<file path="config.mk">
export PLATFORM = asap7
export DESIGN_NAME = mul_div_unit
export DESIGN_NICKNAME = d
export VERILOG_FILES = /design/src/rtl/mul_div_unit.sv
export SDC_FILE = /design/constraint.sdc
export NUM_CORES = 1
export LEC_CHECK = 0
export BUFFER_PORTS_ARGS = -buffer_cell BUFx2_ASAP7_75t_R
export CORE_UTILIZATION = 60
export CORNER = BC
export CTS_CLUSTER_SIZE = 10
export DETAILED_ROUTE_END_ITERATION = 8
export GPL_ROUTABILITY_DRIVEN = 0
export PLACE_DENSITY = 0.82
export SLEW_MARGIN = 20
export SYNTH_ARGS = -nofsm -noshare
export SYNTH_HDL_FRONTEND = slang
export SYNTH_SLANG_ARGS = --single-unit
</file>
<file path="constraint.sdc">
# times in ps, capacitances in fF
create_clock -name clock -period 642 [get_ports clock]
set_input_delay 32.1 -clock clock [delete_from_list [all_inputs] [get_ports clock]]
set_output_delay 32.1 -clock clock [all_outputs]
set_load 0.5 [all_outputs]
</file>
<file path="src/rtl/mul_div_unit.sv">
// Iterative unsigned MUL AB / DIV AB unit for the 8051 core.
// Shift-add multiply and restoring divide, one bit per clock.
module mul_div_unit #(
  parameter int DATA_W = 8
) (
  input  logic              clock,
  input  logic              reset,
  input  logic              start,
  input  logic              op,
  input  logic [DATA_W-1:0] src_a,
  input  logic [DATA_W-1:0] src_b,
  output logic              busy,
  output logic              done,
  output logic              wr_ab,
  output logic [DATA_W-1:0] res_a,
  output logic [DATA_W-1:0] res_b,
  output logic              ov,
  output logic              cy
);

  localparam int W  = DATA_W;
  localparam int CW = (W > 1) ? $clog2(W) : 1;

  typedef enum logic [1:0] {IDLE, CALC, DONE} state_t;

  state_t         state_q;
  logic           op_q;
  logic [W-1:0]   opnd_q;
  logic [2*W:0]   acc_q;
  logic [2*W:0]   acc_d;
  logic [CW-1:0]  cnt_q;

  logic [W:0]     hi_sum;
  logic [W:0]     rem_sh;
  logic           ge;
  logic [W-1:0]   diff;

  // MUL: {hi, multiplier}; DIV: {rem, quo} with quo preloaded by dividend
  always_comb begin
    acc_d  = acc_q;
    hi_sum = '0;
    rem_sh = '0;
    ge     = 1'b0;
    diff   = '0;
    if (!op_q) begin
      hi_sum = acc_q[2*W:W] + (acc_q[0] ? {1'b0, opnd_q} : '0);
      acc_d  = {hi_sum, acc_q[W-1:0]} >> 1;
    end else begin
      rem_sh = acc_q[2*W-1:W-1];
      ge     = rem_sh >= {1'b0, opnd_q};
      diff   = rem_sh[W-1:0] - opnd_q;
      if (ge)
        acc_d = {1'b0, diff, acc_q[W-2:0], 1'b1};
      else
        acc_d = {1'b0, rem_sh[W-1:0], acc_q[W-2:0], 1'b0};
    end
  end

  assign wr_ab = done;

  always_ff @(posedge clock or negedge reset) begin
    if (!reset) begin
      state_q <= IDLE;
      op_q    <= 1'b0;
      opnd_q  <= '0;
      acc_q   <= '0;
      cnt_q   <= '0;
      busy    <= 1'b0;
      done    <= 1'b0;
      res_a   <= '0;
      res_b   <= '0;
      ov      <= 1'b0;
      cy      <= 1'b0;
    end else begin
      done <= 1'b0;
      unique case (state_q)
        IDLE: begin
          if (start) begin
            op_q  <= op;
            cnt_q <= '0;
            if (op) begin
              opnd_q <= src_b;
              acc_q  <= {{(W+1){1'b0}}, src_a};
            end else begin
              opnd_q <= src_a;
              acc_q  <= {{(W+1){1'b0}}, src_b};
            end
            if (op && src_b == '0) begin
              state_q <= DONE;
            end else begin
              state_q <= CALC;
              busy    <= 1'b1;
            end
          end
        end
        CALC: begin
          acc_q <= acc_d;
          cnt_q <= cnt_q + 1'b1;
          if (cnt_q == CW'(W-1)) begin
            state_q <= DONE;
            busy    <= 1'b0;
          end
        end
        DONE: begin
          done    <= 1'b1;
          state_q <= IDLE;
          res_a   <= acc_q[W-1:0];
          res_b   <= acc_q[2*W-1:W];
          ov      <= op_q ? (opnd_q == '0) : (|acc_q[2*W-1:W]);
          cy      <= 1'b0;
        end
        default: state_q <= IDLE;
      endcase
    end
  end

endmodule

</file>
# After elaboration in Yosys (flattened, before gate mapping)
# Index checks and enable logic that the tools add are counted.
# word_totals
register_bits	50
latch_bits	0
ramBits	0
romBits	0
in_bits	20
out_inout_bits	21
memories	0
# classes
add_sub_neg	3
mul	0
n_div	0
n_lt_le_gt_ge	1
n_eq_ne	6
n_shift	0
muxes	19
bitwise_logic	0
n_reduce_logical	10
# ops
op	count
17-bit one-hot mux with 2 select lines	1
16-bit two-way mux	2
8-bit two-way mux	3
17-bit two-way mux	1
8-bit zero test	2
9-bit by 8-bit adder with 9-bit output	1
9-bit by 8-bit >= comparator with 1-bit output	1
8-bit OR reduction	1
8-bit subtractor	1
2-bit two-way mux	3
2-bit inequality test, second input constant	3
3-bit one-hot mux with 2 select lines	1
2-bit AND reduction	3
1-bit two-way mux	5
2-bit one-hot mux with 2 select lines	1
4-bit AND reduction	1
3-bit by 1-bit adder with 3-bit output, second input constant	1
3-bit equality test, second input constant	1
3-bit two-way mux	1
2-bit by 1-bit equality test with 1-bit output, second input constant	1
2-bit equality test, second input constant	1
2-bit zero test	1
1-bit one-hot mux with 2 select lines	1
2-bit nonzero test	1
1-bit logical AND	1

# Longest topological paths before layout
# logic_depth
depth_word	5
mapped_depth	11
ltp_nobuf	10

# Least setup slack after synthesis
# Ideal clock, no wire load.
# synth_path
path_kind	register to register
startpoint	register acc_q[0]
endpoint	register acc_q[13]
setup_ps	15.0
t_arrival_ps	249.5
setup_slack_ps	377.5
path_stages_with_launch	12
path_cell_list	DFFASRHQNx1 BUFx2 BUFx3 OR3x1 INVx1 FAx1 OAI22x1 AO22x1 AO21x1 XOR2x2 OA21x2 AO32x1
# synth_via
elab_chain_len	4
# synth_rtl
item	line	source
from (decl)	29	logic [2*W:0] acc_q;
from (signal assigned)	83	acc_q <= {{(W+1){1'b0}}, src_a};
from (signal assigned)	86	acc_q <= {{(W+1){1'b0}}, src_b};
8-bit two-way mux	46	hi_sum = acc_q[2*W:W] + (acc_q[0] ? {1'b0, opnd_q} : '0);
9-bit by 8-bit adder with 9-bit output	46	
16-bit two-way mux	45	if (!op_q) begin
17-bit one-hot mux with 2 select lines	76	unique case (state_q)
# Every way passes these cells.
# A chain may end at the register's enable or synchronous reset.

# Worst setup path after layout
# Same ends and word-level chain as after synthesis.

==> implementation parameters <==
Parameter                              Value

Power
  Power density over cell area ... 16,900 nW/um2
  Worst-case vdd ir drop ... 4.56 mV
  Leakage ... 31.6 nW

Final layout
  Most frequent standard cell in the layout excluding fill and tap cells ... INVx1_ASAP7_75t_R
  Total area of sequential cells ... 18.6 um2
  Leading cell types in the layout, fill and taps excluded ... 59 x INVx1_ASAP7_75t_R, 49 x DFFASRHQNx1_ASAP7_75t_R, 49 x TIEHIx1_ASAP7_75t_R
  Share of cells above drive strength 1 ... 0.333
  Fillers ... 478
  Antenna Cells ... 0
  Net count reported at finish ... 518
  Area of all placed cells without fillers ... 60.5 um2
  Finished Layout Cells ... 566
  Layout overhead on the synthesized area ... 9.42%
  Area of the multi-input gates ... 31.0 um2

STA
  Share of the cycle needed by the critical path after routing ... 0.456
  PnR worst setup slack ... 349 ps
  Hold violation count in the final report ... 0
  Remaining max-slew budget at the tightest pin ... 0.466
  Number of max-slew violations in the final report ... 0
  Transition time at the pin with the least slew margin ... 171 ps
  Final setup violating endpoints ... 0
  Unrepaired setup endpoints after global routing ... no
  Highest attainable clock frequency ... 3.41 GHz
  Final setup skew ... 5.24 ps
  Setup TNS Final ... 0 ps
  Minimum period implied by the final worst setup slack ... 293 ps

Place
  HPWL after detailed placement ... 833 um
  Total placed instance area ... 59.6 um2
  Count of buffers from port buffering ... 39
  Post-placement worst setup slack ... 359 ps
  Cells after DPL ... 558

Clock network
  Clock latency of the later-clocked register in the worst-skew pair ... 45 ps
  Buffer depth of the longest clock path ... 2
  Total of hold buffers inserted after clock tree synthesis ... 0
  TritonCTS sink count ... 49
  H-tree levels ... 2
  Post-CTS resize count ... 0
  CTS tree ... built
  TritonCTS Buffers ... 5
  Cell at the root of the clock tree ... BUFx2_ASAP7_75t_R
  Post-CTS setup buffer count ... 0
  Clk pin slew, worst setup/hold paths ... 38 ps

Synthesis
  Number of register bits inferred by synthesis ... 49
  Sequential cell area fraction in the yosys report ... 0.336
  Number of warning messages in the yosys log ... 1
  Most area-hungry cell type in the Yosys netlist ... DFFASRHQNx1_ASAP7_75t_R
  Post-synthesis average cell area ... 0.128 um2
  Post-synth design cell area ... 55.3 um2
  FFs w/ async S/R, synth ... 1.00
  Flip-flop cell with the highest count after synthesis ... DFFASRHQNx1_ASAP7_75t_R
  Leading cell types by total area after synthesis ... DFFASRHQNx1_ASAP7_75t_R 34%, AO21x1_ASAP7_75t_R 6.2%, OA21x2_ASAP7_75t_R 6.1%
  Top-area cell type share of the netlist area ... 0.336
  Post-synth cell types ... 44
  Syn Inst Count ... 433

Critical path
  Worst Setup Start Kind ... flop
  Critical R2R Capture ... acc_q[13]$_DFFE_PN0P_
  Required time at the worst-slack endpoint ... 674 ps
  Worst R2R Path Depth ... 9
  Delay of the slowest cell on the worst path ... 90 ps
  Critical Path End ... acc_q[13]$_DFFE_PN0P_
  Cell-by-cell listing of the critical path ... OR3x1 -> INVx1 -> FAx1 -> OAI22x1 -> AO22x1 -> AO21x1 -> XOR2x2 -> OA21x2 -> AO32x1
  Crit. End Element ... flop
  Slack of the worst reg-to-reg path ... 349 ps
  Critical Path Start ... acc_q[0]$_DFFE_PN0P_
  Launching point of the worst reg2reg path ... acc_q[0]$_DFFE_PN0P_
  Max stage delay cell, worst path ... DFFASRHQNx1_ASAP7_75t_R
  CP Max Fanout ... 15
  Category of the critical setup timing path ... flop to flop
  Critical Path AT ... 325 ps

Global routing
  Pin count of the biggest net entering global routing ... 50
  Fraction of M3 tracks used by global routing ... 0.232
  M2 demand-to-capacity share in global routing ... 0.221
  Grt M4 use ... 0.0213
  Busiest metal layer after global routing ... M3
  First-pass GRT wire length ... 1820 um
  Global Route Usage Sum ... 0.102
  Vias in the first global route ... 3,808
  Final global-route overflow total ... 0

Floorplan
  Number of cell rows ... 35
  Starting density of the core ... 0.612
  Total die area ... 135 um2
  I/O pin count ... 41
  Horizontal die dimension ... 11.6 um
  Y dimension of the die ... 11.6 um
  Total core area ... 90.3 um2

Worst hold path
  Hold Path Class ... input pin to async pin

Detailed routing
  # DRC ... 0
  Sum of routed wire length over all layers ... 1130 um
  Vias after detailed routing ... 4,185
  First DRT Iteration DRCs ... 106
  Average routed wire per standard cell ... 1.99 um
  Pre-antenna DRT Iters ... 3
  Number of antenna-violating nets in the routed design ... 0
  Mean number of vias per cell ... 7.39

Status
  Outcome ... finished clean

Job
  MaxCap Viol Count ... 0
-- flip-flops by register name, summed over array words and instances, names as in the netlist --
register / cells
acc_q: 16
opnd_q: 8
res_a: 8
res_b: 8
cnt_q: 3
state_q: 2
busy: 1
done: 1
op_q: 1
ov: 1
-- worst min path at each step --
stage	from	endpoint	cells past startpoint
6_report	reset	opnd_q[5]$_DFFE_PN0P_	1
5_1_grt	start	acc_q[9]$_DFFE_PN0P_	3
4_1_cts	start	acc_q[9]$_DFFE_PN0P_	3
3_5_place_dp	cnt_q[2]$_DFFE_PN0P_	cnt_q[2]$_DFFE_PN0P_	2
3_3_place_gp	cnt_q[2]$_DFFE_PN0P_	cnt_q[2]$_DFFE_PN0P_	2
2_1_floorplan	reset	acc_q[0]$_DFFE_PN0P_	0
-- power breakdown --
part / switching, mW / internal [mW] / leakage [nW]
clock: 0.0441 / 0.0152 / 0.464
combinational: 0.291 / 0.369 / 25.4
sequential: 0.101 / 0.202 / 5.79
total: 0.437 / 0.586 / 31.6
-- metal layers --
layer / routed length [um] / share of wire
M7: 0 / 0
M6: 0 / 0
M5: 24 / 0.021
M4: 107 / 0.095
M3: 623 / 0.55
M2: 373 / 0.33
-- final cells by class --
| type | instances | area share |
|---|---|---|
| Timing Repair Buffer | 39 | 0.0470 |
| Tie cell | 50 | 0.0362 |
| Tap cell | 70 | 0.0337 |
| Sequential cell | 49 | 0.307 |
| Inverter | 64 | 0.0482 |
| Clock inverter | 3 | 0.00868 |
| Multi-Input combinational cell | 286 | 0.513 |
| Clock buffer | 5 | 0.00603 |
-- cells in the mapped netlist, types with 5 or more instances --
cell type / count
MAJx2_ASAP7_75t_R: 6
AND3x1_ASAP7_75t_R: 12
OA21x2_ASAP7_75t_R: 33
AO32x1_ASAP7_75t_R: 8
XNOR2x2_ASAP7_75t_R: 14
AND2x2_ASAP7_75t_R: 18
AO21x1_ASAP7_75t_R: 39
AOI21x1_ASAP7_75t_R: 12
AO22x1_ASAP7_75t_R: 5
INVx1_ASAP7_75t_R: 59
XOR2x2_ASAP7_75t_R: 10
NOR2x1_ASAP7_75t_R: 9
DFFASRHQNx1_ASAP7_75t_R: 49
AO221x1_ASAP7_75t_R: 5
OR3x1_ASAP7_75t_R: 22
NAND2x1_ASAP7_75t_R: 37
BUFx3_ASAP7_75t_R: 7
OR4x1_ASAP7_75t_R: 6
OA211x2_ASAP7_75t_R: 22
BUFx2_ASAP7_75t_R: 21
-- cell families after synthesis --
| family | synth area share |
|---|---|
| compound gates | 0.277 |
| flops | 0.336 |
| xor+xnor | 0.0696 |
| simple gates | 0.190 |
| buf+inv | 0.101 |
| fa+ha+maj | 0.0253 |
| other cells | 0.00158 |
-- critical path, delay by kind of cell (launching register included) --
kind / cells / cell delay (ps)
DFF: 1 / 90
AOI/OAI and AO/OA: 5 / 89
and+or+nand+nor: 1 / 33
adders and majority gates: 1 / 27
xor gates and xnor gates: 1 / 27
buffers and inverters: 1 / 11
-- stage by stage --
| step | hold slack, ps | power (mW) | util |
|---|---|---|---|
| after floorplan | 15.2 | 0.896 | - |
| after global placement | 47.3 | 0.950 | 0.660 |
| after global routing | 8.65 | 1.05 | 0.670 |
| after detailed placement | 48.1 | 0.959 | 0.660 |
| final | 6.41 | 1.02 | 0.670 |
| after CTS | 9.97 | 1.02 | 0.670 |
(Power assumes the default switching activity.)
